File: config.mk
export PLATFORM = asap7
export DESIGN_NAME = ifm_feeder
export DESIGN_NICKNAME = d
export VERILOG_FILES = /design/src/rtl/ifm_feeder_pkg.sv /design/src/rtl/ifm_skid_reg.sv /design/src/rtl/ifm_feeder.sv
export SDC_FILE = /design/constraint.sdc
export NUM_CORES = 1
export LEC_CHECK = 0
export ABC_AREA = 1
export BUFFER_PORTS_ARGS = -buffer_cell BUFx2_ASAP7_75t_R
export CELL_PAD_IN_SITES_DETAIL_PLACEMENT = 1
export CELL_PAD_IN_SITES_GLOBAL_PLACEMENT = 1
export CORE_AREA = 1.5 1.5 18.6 18.8
export CORNER = BC
export CTS_BUF_LIST = BUFx4_ASAP7_75t_R BUFx8_ASAP7_75t_R BUFx16f_ASAP7_75t_R
export CTS_CLUSTER_SIZE = 28
export DETAILED_ROUTE_END_ITERATION = 7
export DIE_AREA = 0 0 20.1 20.3
export HOLD_SLACK_MARGIN = 2.0
export PLACE_DENSITY_LB_ADDON = 0.1
export SLEW_MARGIN = 10
export SYNTH_ARGS = -nofsm -noshare
export SYNTH_HDL_FRONTEND = slang
export SYNTH_SLANG_ARGS = --single-unit
File: constraint.sdc
# times in ps, capacitances in fF
create_clock -name clk -period 510 [get_ports clk]
set_input_delay 76.5 -clock clk [delete_from_list [all_inputs] [get_ports clk]]
set_output_delay 76.5 -clock clk [all_outputs]
set_load 2 [all_outputs]
File: src/rtl/ifm_feeder_pkg.sv
// Shared types and defaults for the IFM feeder slice.
package ifm_feeder_pkg;

  localparam int DATA_W     = 8;
  localparam int ADDR_W_DEF = 12;
  localparam int CNT_W_DEF  = 8;

  // Tile sequencing states.
  typedef enum logic [1:0] {
    ST_IDLE  = 2'd0,
    ST_FETCH = 2'd1,
    ST_DRAIN = 2'd2,
    ST_DONE  = 2'd3
  } state_e;

endpackage

File: src/rtl/ifm_skid_reg.sv
// Output register plus one-entry skid buffer. Data returning from the SRAM
// lands in the output register when it is free (or emptying this edge),
// otherwise in the skid; the skid refills the output register on a transfer.
module ifm_skid_reg
  import ifm_feeder_pkg::*;
#(
  parameter int W = DATA_W
) (
  input  logic         clk,
  input  logic         rst_n,
  input  logic         in_vld_i,
  input  logic [W-1:0] in_data_i,
  input  logic         stall_i,
  output logic [W-1:0] out_data_o,
  output logic         out_vld_o,
  output logic         skid_full_o
);

  logic [W-1:0] out_q, out_d;
  logic         ov_q, ov_d;
  logic [W-1:0] sk_q, sk_d;
  logic         sv_q, sv_d;
  logic         xfer;

  assign xfer = ov_q & ~stall_i;

  // Next state: drain on transfer first, then place any returning byte.
  always_comb begin
    out_d = out_q;
    ov_d  = ov_q;
    sk_d  = sk_q;
    sv_d  = sv_q;
    if (xfer) begin
      if (sv_q) begin
        out_d = sk_q;
        ov_d  = 1'b1;
        sv_d  = 1'b0;
      end else begin
        ov_d  = 1'b0;
      end
    end
    if (in_vld_i) begin
      if (!ov_d) begin
        out_d = in_data_i;
        ov_d  = 1'b1;
      end else begin
        sk_d  = in_data_i;
        sv_d  = 1'b1;
      end
    end
  end

  // Output and skid registers.
  always_ff @(posedge clk or negedge rst_n) begin
    if (!rst_n) begin
      out_q <= '0;
      ov_q  <= 1'b0;
      sk_q  <= '0;
      sv_q  <= 1'b0;
    end else begin
      out_q <= out_d;
      ov_q  <= ov_d;
      sk_q  <= sk_d;
      sv_q  <= sv_d;
    end
  end

  assign out_data_o  = out_q;
  assign out_vld_o   = ov_q;
  assign skid_full_o = sv_q;

endmodule

File: src/rtl/ifm_feeder.sv
// Raster-order tile fetcher: walks a rectangular IFM tile in SRAM and streams
// its bytes to the IFM shift buffer under the shared pipeline stall.
module ifm_feeder
  import ifm_feeder_pkg::*;
#(
  parameter int ADDR_W = ADDR_W_DEF,
  parameter int CNT_W  = CNT_W_DEF
) (
  input  logic                     clk,
  input  logic                     rst_n,
  input  logic                     start,
  input  logic [ADDR_W-1:0]        base_addr,
  input  logic [CNT_W-1:0]         num_cols,
  input  logic [CNT_W-1:0]         num_rows,
  input  logic [ADDR_W-1:0]        row_stride,
  input  logic                     stall,
  output logic                     sram_cs,
  output logic [ADDR_W-1:0]        sram_addr,
  input  logic [DATA_W-1:0]        sram_rdata,
  output logic signed [DATA_W-1:0] ifm_input,
  output logic                     ifm_read,
  output logic                     busy,
  output logic                     done
);

  state_e            state_q, state_d;
  logic [CNT_W-1:0]  col_q, col_d;
  logic [CNT_W-1:0]  row_q, row_d;
  logic [ADDR_W-1:0] row_base_q, row_base_d;
  logic [CNT_W-1:0]  ncols_q, ncols_d;
  logic [CNT_W-1:0]  nrows_q, nrows_d;
  logic [ADDR_W-1:0] stride_q, stride_d;
  logic              rvalid_q;
  logic              skid_full;
  logic              issue;
  logic              drained;
  logic [DATA_W-1:0] out_data;

  // A read may only go out when the skid has room for a late stall.
  assign issue = (state_q == ST_FETCH) && !stall && !skid_full;

  // Pipeline is empty after this edge: nothing in flight, skid empty and the
  // output register either empty or handing off its byte now.
  assign drained = !rvalid_q && !skid_full && (!ifm_read || !stall);

  assign sram_cs   = issue;
  assign sram_addr = issue ? (row_base_q + ADDR_W'(col_q)) : '0;
  assign busy      = (state_q == ST_FETCH) || (state_q == ST_DRAIN);
  assign done      = (state_q == ST_DONE);

  // Next-state logic: tile sequencing and raster counters.
  always_comb begin
    state_d    = state_q;
    col_d      = col_q;
    row_d      = row_q;
    row_base_d = row_base_q;
    ncols_d    = ncols_q;
    nrows_d    = nrows_q;
    stride_d   = stride_q;
    case (state_q)
      ST_IDLE: begin
        if (start) begin
          ncols_d    = num_cols;
          nrows_d    = num_rows;
          stride_d   = row_stride;
          col_d      = '0;
          row_d      = '0;
          row_base_d = base_addr;
          if (num_cols == '0 || num_rows == '0) state_d = ST_DONE;
          else                                   state_d = ST_FETCH;
        end
      end
      ST_FETCH: begin
        if (issue) begin
          if (col_q == ncols_q - CNT_W'(1)) begin
            col_d      = '0;
            row_d      = row_q + CNT_W'(1);
            row_base_d = row_base_q + stride_q;
            if (row_q == nrows_q - CNT_W'(1)) state_d = ST_DRAIN;
          end else begin
            col_d = col_q + CNT_W'(1);
          end
        end
      end
      ST_DRAIN: begin
        if (drained) state_d = ST_DONE;
      end
      ST_DONE: state_d = ST_IDLE;
      default: state_d = ST_IDLE;
    endcase
  end

  // State, geometry and counter registers.
  always_ff @(posedge clk or negedge rst_n) begin
    if (!rst_n) begin
      state_q    <= ST_IDLE;
      col_q      <= '0;
      row_q      <= '0;
      row_base_q <= '0;
      ncols_q    <= '0;
      nrows_q    <= '0;
      stride_q   <= '0;
    end else begin
      state_q    <= state_d;
      col_q      <= col_d;
      row_q      <= row_d;
      row_base_q <= row_base_d;
      ncols_q    <= ncols_d;
      nrows_q    <= nrows_d;
      stride_q   <= stride_d;
    end
  end

  // Marks the cycle in which sram_rdata carries the byte read last cycle.
  always_ff @(posedge clk or negedge rst_n) begin
    if (!rst_n) rvalid_q <= 1'b0;
    else        rvalid_q <= issue;
  end

  ifm_skid_reg #(.W(DATA_W)) u_skid (
    .clk         (clk),
    .rst_n       (rst_n),
    .in_vld_i    (rvalid_q),
    .in_data_i   (sram_rdata),
    .stall_i     (stall),
    .out_data_o  (out_data),
    .out_vld_o   (ifm_read),
    .skid_full_o (skid_full)
  );

  assign ifm_input = out_data;

endmodule
[Word level (Yosys, flattened, before mapping)]
Index checks and enable logic that the tools add are counted.
Cells by class
  magnitude comparators: 0
  eq/ne operators: 10
  shift operators: 0
  reduce and logical (&&, ||, !) cells: 20
  multipliers: 0
  bitwise operators: 2
  add/sub/neg operators: 6
  div/mod/pow operators: 0
  muxes and demuxes: 29
Operator list (count)
  2-to-1 mux 8 bit: 9
  2-to-1 mux 12 bit: 4
  one-hot mux 8 bit (2 select lines): 2
  one-hot mux 12 bit (2 select lines): 1
  adder 8 x 1 -> 8 bit (second input constant): 2
  == test 8 bit: 2
  logical NOT 8 bit: 2
  subtractor 8 x 1 -> 8 bit (second input constant): 2
  adder 12 bit: 1
  adder 12 x 8 -> 12 bit: 1
  2-to-1 mux 2 bit: 6
  one-hot mux 2 bit (4 select lines): 1
  2-to-1 mux 1 bit: 6
  != test 2 bit (second input constant): 3
  AND reduction 5 bit: 1
  == test 2 bit (second input constant): 2
  logical AND 1 bit: 4
  logical NOT 1 bit: 4
  != test 2 x 1 -> 1 bit (second input constant): 2
  AND reduction 2 bit: 2
  AND reduction 4 bit: 1
  logical OR 1 bit: 3
  AND reduction 3 bit: 1
  == test 2 x 1 -> 1 bit (second input constant): 1
  4 further kinds: 4
Storage, ports and cells
  memory bits (writable): 0
  output and inout port bits: 24
  word-level logic and storage cells: 79
  register bits after elaboration: 77
  memory bits (read-only): 0
  memories: 0
  input port bits: 52
  latch bits: 0

[Depth between registers and ports, before layout]
Gate-level depths: netlist of the first run.
  word-level depth: 6
  depth in mapped cells: 13
  mapped depth without buffers: 12

[Hierarchy]
Synthesis of the first run repeated with hierarchy kept, for this count alone.
Second synthesis, totals
  cells, all modules: 676
  area, all modules: 88.690 um^2
Modules (own cells, without submodules)
  ifm_feeder: instances 1, seq. area each 22.366 um^2, area an instance 73.935 um^2, cells an instance 579
  ifm_skid_reg: instances 1, seq. area each 6.823 um^2, area an instance 14.755 um^2, cells an instance 97

[Least setup slack after synthesis of the first run]
Ideal clock, no wire load.
  kind: register -> output
  start point: reg col_q[0]
  end point: out sram_addr[9]
  arrival: 223.2 ps
  stages on the path, launching flop included: 12
  path buffers: 1
  setup slack: 210.3 ps
  data required time: 433.5 ps
  cells stage by stage: DFFASRHQNx1 BUFx2 INVx1 NAND2x1 FAx1 INVx1 OA21x2 AOI22x1 NAND3x1 AOI21x1 NAND2x1 AND3x1
On the way
  longest elaborated chain between the ends: 2
Ends and longest elaborated chain
  from (decl): line ifm_feeder.sv:27  | logic [CNT_W-1:0] col_q, col_d;
  from (signal assigned): line ifm_feeder.sv:105  | col_q <= col_d;
  adder 12 x 8 -> 12 bit: line ifm_feeder.sv:47  | assign sram_addr = issue ? (row_base_q + ADDR_W'(col_q)) : '0;
  2-to-1 mux 12 bit: line ifm_feeder.sv:47
  to (decl): line ifm_feeder.sv:18  | output logic [ADDR_W-1:0] sram_addr,
No other way between the ends.

[Worst setup path after layout of the first run]
  start point: reg state_q[1]
  end point: out sram_addr[8]
On the way
  longest elaborated chain between the ends: 4
Ends and longest elaborated chain
  from (decl): line ifm_feeder.sv:26  | state_e state_q, state_d;
  from (signal assigned): line ifm_feeder.sv:104  | state_q <= state_d;
  == test 2 x 1 -> 1 bit: line ifm_feeder.sv:40  | assign issue = (state_q == ST_FETCH) && !stall && !skid_full;
  logical AND 1 bit (2 in a row): line ifm_feeder.sv:40
  2-to-1 mux 12 bit: line ifm_feeder.sv:47
No other way between the ends.

==> flow_summary_export.csv, run 1 <==
group,metric,value,unit
outcome,status,"finished clean",
global_route,grt_pass1_vias,5972,
critical_path,crit_fanout,25,
min_path,min_path_type,"input port to flip-flop",
placed_design,place_inst,931,
clock_network,cts_tree,"done",
synth,ys_top_cells_by_area,"DFFASRHQNx1 (34%), NAND2x1 (9.9%), NOR2x1 (9.7%)",
routing,wl,1.95,mm
critical_path,cp.arrival,342,ps
synth,synth_area,86.2,µm²
critical_path,crit_type,"flip-flop to primary output",
clock_network,clock_path_buffers,2,
synth,yosys-top-cells-count,"NAND2x1 (98), NOR2x1 (96), INVx1 (91)",
clock_network,clock_sinks,77,
synth,postSynthAreaPerCell,0.129,µm²
global_route,grt.overflow.total,0,
die,fp.dieH,20.3,µm
synth,ys_warn_count,1,
clock_network,clockRootBuffer,"BUFx4",
critical_path,critPathSlowestCell,"DFFASRHQNx1",
critical_path,cp_slowest_stage_delay,62,ps
sta,fin_ws,91.5,ps
synth,synth_area_leader_cell,"DFFASRHQNx1",
synth,synth.most_common_cell,"NAND2x1",
sta,skew,3.30,ps
placed_design,dp_slack,147,ps
routing,avgRoutedWirePerCell,2.06,µm
clock_network,ctsResizeCount,0,
synth,yosys.cell_types.count,36,
die,core,290,µm²
clock_network,clkTransAtPathRegs,22,ps
clock_network,numCtsBuffers,9,
sta,finalCritPeriodShare,0.821,
placed_design,place_congestion,0.531,
die,start_util,0.297,
synth,synthCells,670,
power_and_ir_drop,pwr_density_cell,18600,mW/mm²
global_route,busiest_layer,"M2",
synth,synth_seq_area_share,0.339,
synth,yosysTopAreaCellShare,0.339,
global_route,use_m4,0.0172,
finish,final_cells,947,
sta,finalSetupViolCount,0,
finish,area_growth,14.5,%
routing,drc,0,
die,dieWidth,20.1,µm
critical_path,path_buf_inv,4,
critical_path,start_kind,"flip-flop",
critical_path,worstPathCellList,"INVx3 > NOR2x2 > INVx2 > NOR2x2 > INVx1 > NOR2x1 > OA21x2 > BUFx2",
clock_network,cts-hold-fix-buffers,0,
global_route,grt_max_degree,57,
routing,drt-pass1-iter-count,3,
placed_design,io_buffers,75,
synth,ys_seq_elements,77,
flow_run,cap_violations,0,
synth,async_flop_share,1.00,
finish,final_net_count,872,
finish,drive_above_1_share,0.256,
placed_design,placed_area,97.2,µm²
routing,via_count,5809,
clock_network,h-tree-depth,3,
sta,rsz0062_at_grt,"false",
die,dieArea,408,µm²
global_route,grt_usage,0.0598,
die,ioPinCount,76,
sta,worst_pin_slew,197,ps
critical_path,cpMostUsedCell,"NOR2x2",
synth,synth_flop_cell,"DFFASRHQNx1",
finish,diodes,0,
critical_path,crit_family,"buffers and inverters",
sta,hold_viol_final,0,
finish,finish.instance_area,98.8,µm²
clock_network,clock_latency,50,ps
sta,fmax,2.39,GHz
die,rows,63,
global_route,grt_util_m2,0.138,
routing,antenna_left,0,
sta,setup-tns-final,0,ps
critical_path,end_kind,"primary output",
sta,fin_hold_ws,36.3,ps
routing,via_per_inst,6.13,
routing,drt_iter0_drc,97,
sta,relSlewSlack,0.385,
power_and_ir_drop,p_leak,51.5,nW
critical_path,critical_path_required,434,ps
clock_network,postCtsSetupBuffers,0,
global_route,grt_pass1_wl,3.13,mm
power_and_ir_drop,ir_drop,3050,µV
sta,finalCriticalPeriod,419,ps
placed_design,dpl.hpwl,1.52,mm
global_route,m3_usage,0.118,
sta,final_max_slew_viol_count,0,
where the power goes:
group          leakage, nW  internal [mW]  total, mW  switching [mW]
logic                 41.7          0.553       1.21           0.657
clock network         1.13         0.0509      0.145          0.0941
registers             8.65          0.355      0.484           0.129
area by class of cell:
cell class                      count  area [µm²]
Timing Repair Buffer               81        6.17
Fill cell                        1735         192
Multi-Input combinational cell    477        50.7
Tap cell                          126        3.67
Clock buffer                        9       0.919
Inverter                           93        4.11
Sequential cell                    77        29.2
Clock inverter                      7       0.598
Tie cell                           77        3.37
flip-flops by register name (all words and copies together), names as in the netlist, 2 cells and up:
name,flops
stride_q,12
row_base_q,12
u_skid.out_data_o,8
row_q,8
u_skid.sk_q,8
nrows_q,8
state_q,2
col_q,8
ncols_q,8
logic make-up after synthesis:
kind of cell	Yosys count	share of synthesized area
adders and majority gates	10	0.0186
and+or+nand+nor	273	0.302
other	1	0.000507
DFF	77	0.339
AOI/OAI and AO/OA	150	0.186
xor gates and xnor gates	44	0.0820
buffers and inverters	115	0.0729
worst paths after layout:
check | depth (start not counted) | endpoint | slack [ps] | start
max in group asynchronous | 2 | u_skid.sk_q[1] | 371 | rst_n
min in group asynchronous | 1 | stride_q[9] | 53 | rst_n
hold / removal | 2 | stride_q[11] | 36 | row_stride[11]
setup / recovery | 8 | sram_addr[8] | 91 | state_q[1]
setup reg to reg | 10 | row_base_q[10] | 156 | state_q[1]
hold reg to reg | 1 | u_skid.out_vld_o | 43 | rvalid_q
stage by stage:
stage | total power [mW] | utilization
after floorplan | 1.57 | -
after global placement | 1.69 | 0.334
after detailed placement | 1.71 | 0.335
after CTS | 1.86 | 0.340
after global routing | 1.93 | 0.340
final | 1.84 | 0.340
worst register-to-register path, stage by stage (launching register included):
cell	delay (ps)
DFFASRHQNx1	62
INVx3	10
NOR2x2	25
INVx2	51
NOR2x2	43
NOR2x2	33
BUFx3	35
AOI21x1	21
BUFx3	34
NAND2x1	18
NAND2x1	10
per-layer routing:
layer	vias up	share of wire	routed length, µm
M4	60	0.052	101
M5	0	0.039	76
M7	-	0	0
M3	164	0.47	918
M2	3266	0.44	850
M1	2319	-	-
M6	0	0	0
layout by cell type (no fill, tap or decap), types with 4 or more instances in the layout:
master and n:
BUFx2 75, NAND2x1 98, AND3x1 10, BUFx4 9
AND2x2 26, AO21x1 58, NAND2x2 4, OAI21x1 46
NAND3x1 11, OR2x2 9, XNOR2x2 10, XOR2x2 33
NOR2x2 5, AO221x1 8, FAx1 4, AOI21x1 19
OA21x2 15, MAJx2 6, TIEHIx1 77, DFFASRHQNx1 77
NOR2x1 96, BUFx3 5, INVx1 91, NOR3x1 7
Note: power is estimated with default switching activity, not from simulation.
==> run 2, diff against run 1 <==
- clock period: 510 -> 360 ps (I/O delays scaled with it)
==> run 2 against run 1 <==
- global-route usage fell by 0.061 points
- critical endpoint is now sram_addr[9]
- clock skew rose by 0.64 ps
- via count rose by 1.8%
- largest cell class unchanged
- highest routed layer unchanged
- sequential power rose by 41%
- wire length fell by 0.26%
- worst hold slack got worse by 23 ps
- sequential share of layout area fell by 0.18 points
- critical path depth rose by 3
==> flow_summary_export.csv, run 2 (synthesis gave the netlist of run 1 again) <==
group,metric,value,unit
outcome,status,"finished clean",
finish,fillers,1736,
power_and_ir_drop,pwr_density_cell,26500,mW/mm²
routing,wl_m3,948,µm
power_and_ir_drop,p_switching,1.26,mW
sta,fin_hold_ws,13.8,ps
routing,antenna_left,0,
die,start_util,0.297,
finish,register_area,29.2,µm²
sta,finalCritPeriodShare,0.959,
critical_path,start_kind,"flip-flop",
critical_path,critical_path_required,306,ps
min_path,min_path_type,"input port to flip-flop",
critical_path,end_kind,"primary output",
clock_network,clock_latency,51,ps
sta,skew,3.95,ps
sta,hold_viol_final,0,
global_route,grt_pass1_vias,5962,
clock_network,numCtsBuffers,9,
power_and_ir_drop,power.total,2.63,mW
power_and_ir_drop,p_leak,52.1,nW
routing,drt-pass1-iter-count,4,
sta,worst_pin_slew,167,ps
die,rows,63,
sta,setup-tns-final,0,ps
clock_network,cts_tree,"done",
critical_path,crit_fanout,5,
die,dieWidth,20.1,µm
sta,final_max_slew_viol_count,0,
power_and_ir_drop,ir_drop,4590,µV
routing,wl_m2,835,µm
finish,top_regs,"row_base_q: 12 flops, stride_q: 12 flops",
routing,avgRoutedWirePerCell,2.04,µm
placed_design,place_congestion,0.529,
sta,fin_ws,14.7,ps
placed_design,dp_slack,47.9,ps
clock_network,h-tree-depth,3,
placed_design,placed_area,97.3,µm²
power_and_ir_drop,power.share.sequential,0.259,
routing,drt_iter0_drc,81,
sta,rsz0062_at_grt,"true",
finish,layout_common_cells,"NAND2x1 (97), NOR2x1 (96), INVx1 (89)",
critical_path,crit_type,"flip-flop to primary output",
routing,via_count,5914,
global_route,grt_max_degree,57,
die,dieArea,408,µm²
routing,wl,1.94,mm
power_and_ir_drop,p_comb_frac,0.658,
clock_network,cts-hold-fix-buffers,0,
finish,drive_above_1_share,0.264,
die,fp.dieH,20.3,µm
sta,finalCriticalPeriod,345,ps
placed_design,io_buffers,75,
critical_path,r2r_setup_slack,70,ps
global_route,grt_pass1_wl,3.07,mm
clock_network,clkTransAtPathRegs,21,ps
routing,via_per_inst,6.21,
power_and_ir_drop,clkPwrFrac,0.083,
sta,relSlewSlack,0.478,
finish,final_net_count,877,
finish,layout_commonest_cell,"NAND2x1",
placed_design,dpl.hpwl,1.52,mm
sta,finalSetupViolCount,0,
die,core,290,µm²
finish,area_growth,15.2,%
clock_network,clock_sinks,77,
routing,wl_m4,89,µm
die,ioPinCount,76,
clock_network,clockRootBuffer,"BUFx4",
global_route,grt.overflow.total,0,
power_and_ir_drop,switching_share,0.478,
routing,drc,0,
critical_path,cp.arrival,291,ps
finish,multi_input_area,50.8,µm²
clock_network,clock_path_buffers,2,
flow_run,cap_violations,0,
sta,fmax,2.90,GHz
power_and_ir_drop,internal_power,1.37,mW
finish,diodes,0,
global_route,grt_usage,0.0592,
finish,finish.instance_area,99.3,µm²
[run 2: cell count changes in the layout (fill, tap and decap cells not counted), sizes merged]
cell  before  now
INV      100   99
BUF       90   96
[run 2: worst max-delay path: stages (launching register included)]
cell and delay (ps):
DFFASRHQNx1 47, INVx2 11, NAND2x2 13, FAx1 22
INVx1 15, OA21x2 19, AOI22x1 14, NAND3x1 23
AOI21x1 21, NAND2x1 19, AND3x1 19, BUFx3 14
[run 2: final timing paths]
path	from	to	cells past startpoint
worst max-delay path	row_base_q[0]	sram_addr[9]	11
worst min-delay path	row_stride[2]	stride_q[2]	2
worst max register to register	state_q[1]	col_q[5]	10
worst min register to register	rvalid_q	u_skid.out_vld_o	1
max in group asynchronous	rst_n	ncols_q[0]	2
min in group asynchronous	rst_n	row_base_q[10]	1
[run 2: power by group through the flow]
stage	Combinational [mW]	Sequential (mW)	Clock, mW
CTS	1.74	0.685	0.225
global route	1.82	0.695	0.234
finish	1.73	0.681	0.219
floorplan	1.57	0.657	0
global placement	1.71	0.698	0
detailed placement	1.72	0.700	0
[run 2: stage by stage]
| step | std cells | utilization |
|---|---|---|
| final | 952 | 0.342 |
| after global routing | 952 | 0.342 |
| after CTS | 950 | 0.341 |
| after detailed placement | 932 | 0.335 |
| after global placement | 932 | 0.335 |
| after floorplan | 746 | - |
[run 2: area by class of cell]
cell class | instances | area share
clock buffer | 10 | 0.0110
timing repair buffer | 86 | 0.0660
tap | 126 | 0.0370
multi-input combinational | 477 | 0.511
tie | 77 | 0.0339
sequential | 77 | 0.294
clock inverter | 6 | 0.00543
inverter | 93 | 0.0417
[run 2: what timing repair did]
| item | CTS | global route |
|---|---|---|
| setup endpoints to repair | 5 | 2 |
| gates cloned | 0 | 0 |
| resized for setup | 0 | 4 |
| setup buffers | 2 | 2 |
| pin swaps | 0 | 7 |
[run 2: layer usage]
metal / share of wire / global-route usage
M7: 0 / 0
M6: 0 / 0
M4: 0.046 / 0.0168
M3: 0.49 / 0.121
M2: 0.43 / 0.131
M5: 0.035 / 0.0191
==> run 3, diff against run 2 <==
- ABC_AREA: 1 -> not set
- CORE_AREA: 1.5 1.5 18.6 18.8 -> 1.5 1.5 17.5 17.7
- DIE_AREA: 0 0 20.1 20.3 -> 0 0 19 19.2
==> run 3 against run 2 <==
- the run now ends with negative setup slack unresolved
- core utilization increased by 0.60 points
- first-iteration DRC count increased by 69%
- non-clock buffer count increased by 6
- maximum frequency decreased by 4.8%
- flip-flop and latch count unchanged
- critical path type unchanged
- largest cell class unchanged
- highest routed layer unchanged
==> flow_summary_export.csv, run 3 <==
group,metric,value,unit
finish,top_regs,"row_base_q: 12 flops, stride_q: 12 flops",
clock_network,cts-hold-fix-buffers,0,
sta,hold_viol_final,0,
critical_path,path_buf_inv,2,
synth,synth_compound_area_frac,0.206,
critical_path,cp.arrival,309,ps
finish,finish.instance_area,88.7,µm²
power_and_ir_drop,ir_drop,5350,µV
routing,wl_m4,98,µm
critical_path,crit_family,"adder cells",
sta,rsz0062_at_grt,"true",
routing,drt-pass1-iter-count,4,
finish,final_cells,791,
sta,finalCriticalPeriod,363,ps
synth,yosys-top-cells-count,"DFFASRHQNx1 (77), AO21x1 (49), NOR2x1 (47)",
synth,async_flop_share,1.00,
die,start_util,0.297,
power_and_ir_drop,power.total,2.41,mW
finish,final_net_count,724,
critical_path,r2r_setup_slack,26,ps
synth,synth_xor_area_frac,0.106,
sta,relSlewSlack,0.492,
finish,layout_common_cells,"DFFASRHQNx1 (77), TIEHIx1 (77), BUFx2 (72)",
synth,synth_comb_area_leader,"simple AND/OR/NAND/NOR gates",
placed_design,dpl.hpwl,1.33,mm
finish,area_growth,17.2,%
routing,via_per_inst,6.84,
synth,yosys.cell_types.count,40,
clock_network,clock_latency,49,ps
die,fp.dieH,19.2,µm
clock_network,clockRootBuffer,"BUFx4",
power_and_ir_drop,p_leak,45.8,nW
clock_network,cts_tree,"done",
synth,yosysTopAreaCellShare,0.386,
routing,wl_m2,780,µm
synth,synth-simple-area-share,0.209,
synth,synthAdderAreaFrac,0.0333,
clock_network,clock_sinks,77,
sta,fin_hold_ws,15.8,ps
critical_path,ff2ff_path_depth,14,
global_route,grt_pass1_wl,2.82,mm
synth,synth_area_leader_cell,"DFFASRHQNx1",
critical_path,r2r-end,"row_base_q[11]",
synth,synth_seq_area_share,0.386,
critical_path,crit_type,"flip-flop to primary output",
min_path,hp-start,"row_stride[11]",
die,ioPinCount,76,
routing,drc,0,
flow_run,cap_violations,0,
min_path,hold_depth,2,
routing,via_count,5407,
sta,fin_ws,-2.57,ps
sta,setup-tns-final,-2.57,ps
finish,diodes,0,
synth,synth.most_common_cell,"DFFASRHQNx1",
die,dieArea,365,µm²
critical_path,end_kind,"primary output",
die,core,255,µm²
min_path,hold_end,"stride_q[11]",
global_route,grt_max_degree,42,
sta,finalCritPeriodShare,1.01,
critical_path,critPathSlowestCell,"DFFASRHQNx1",
placed_design,placed_area,86.0,µm²
sta,finalSetupViolCount,1,
routing,drt_iter0_drc,137,
global_route,grt_usage,0.0609,
routing,wl,1.83,mm
critical_path,crit_fanout,2,
synth,synthCells,526,
sta,fmax,2.76,GHz
critical_path,cp_slowest_stage_delay,45,ps
sta,final_max_slew_viol_count,0,
clock_network,numCtsBuffers,9,
global_route,grt_pass1_vias,5210,
min_path,min_path_type,"input port to flip-flop",
placed_design,place_inst,768,
critical_path,critical_path_required,306,ps
die,rows,59,
synth,ys_top_cells_by_area,"DFFASRHQNx1 (39%), AO21x1 (5.7%), XNOR2x2 (5.5%)",
clock_network,clock_path_buffers,2,
placed_design,place_congestion,0.520,
synth,synth_area,75.7,µm²
routing,avgRoutedWirePerCell,2.31,µm
critical_path,cpMostUsedCell,"MAJx2",
die,dieWidth,19,µm
synth,ys_seq_elements,77,
synth,postSynthAreaPerCell,0.144,µm²
critical_path,start_kind,"flip-flop",
finish,drive_above_1_share,0.367,
synth,ys_warn_count,1,
power_and_ir_drop,pwr_density_cell,27100,mW/mm²
finish,fin_util,0.348,
global_route,grt.overflow.total,0,
synth,synth_flop_cell,"DFFASRHQNx1",
critical_path,worstPathCellList,"OR2x2 > FAx1 > BUFx3 > FAx1 > MAJx2 > MAJx2 > MAJx2 > MAJx2 > XNOR2x2 > AND2x2 > BUFx3",
outcome,violations,"negative setup slack",
placed_design,io_buffers,75,
clock_network,h-tree-depth,3,
sta,skew,3.20,ps
outcome,status,"complete, but fails checks",
routing,wl_m3,890,µm
placed_design,dp_slack,31.0,ps
clock_network,clkTransAtPathRegs,20,ps
routing,antenna_left,0,
sta,worst_pin_slew,163,ps
critical_path,timing.rr.start,"row_base_q[0]",
-- run 3: cell types whose count changed in the layout (fill, tap and decap cells not counted), moves of 9 or more --
cell and change:
XNOR2x2 +16, OAI21x1 -27, INVx1 -54, OR3x1 +18
NAND2x1 -68, OA211x2 +11, XOR2x2 -10, AND3x1 +9
NOR2x1 -49, AO21x1 -10
-- run 3: worst register-to-register path: stages (launching register included) --
cell	delay, ps
DFFASRHQNx1	45
BUFx3	16
BUFx3	12
BUFx3	15
NOR2x1	13
FAx1	22
INVx1	15
FAx1	23
MAJx2	32
OA221x2	29
NOR3x1	13
AO221x1	24
XOR2x2	28
OR4x1	13
AND4x2	24
-- run 3: final cells by class --
cell class | instances | area, µm²
clock buffers | 12 | 1.44
clock inverters | 4 | 0.554
fillers | 1465 | 166
inverters | 35 | 1.53
multi-input cells | 376 | 42.0
flip-flops and latches | 77 | 29.2
well taps | 118 | 3.44
tie cells | 77 | 3.37
repair buffers | 92 | 7.12
-- run 3: cell families (layout without fill, tap and decap cells) --
group | count (synthesis) | in the layout
XOR/XNOR | 50 | 50
flip-flops | 77 | 77
AO/OA/AOI/OAI | 140 | 140
adder cells (fa/ha/maj) | 17 | 17
AND/OR/NAND/NOR | 169 | 169
other | 1 | 77
buffers and inverters | 72 | 143
-- run 3: report_power, final --
| group | leakage (nW) | internal (mW) | switching, mW | total, mW |
|---|---|---|---|---|
| logic | 35.6 | 0.811 | 0.639 | 1.45 |
| clock network | 1.40 | 0.104 | 0.126 | 0.231 |
| registers | 8.78 | 0.509 | 0.218 | 0.727 |
-- run 3: what timing repair did --
item,4_1_cts,5_1_grt
setup buffers,4,3
setup endpoints to repair,3,5
pin swaps,5,2
gates resized for setup,3,1
-- run 3: worst max-delay path by stage --
| stage | start | cells past startpoint | slack (ps) | to |
|---|---|---|---|---|
| finish | row_base_q[0] | 11 | -3 | sram_addr[7] |
| CTS | col_q[0] | 11 | -8 | sram_addr[7] |
| global route | row_base_q[0] | 11 | -15 | sram_addr[7] |
| floorplan | col_q[0] | 9 | 43 | sram_addr[10] |
| global placement | col_q[1] | 9 | 33 | sram_addr[10] |
| detailed placement | col_q[1] | 9 | 31 | sram_addr[10] |
-- run 3: routing by layer --
layer  up-vias  track usage  part of all wire
M2        3167        0.140              0.43
M3         198        0.123              0.49
M4          44       0.0164             0.054
M1        1998            -                 -
M5           0       0.0178             0.031
M7           -            0                 0
M6           0            0                 0
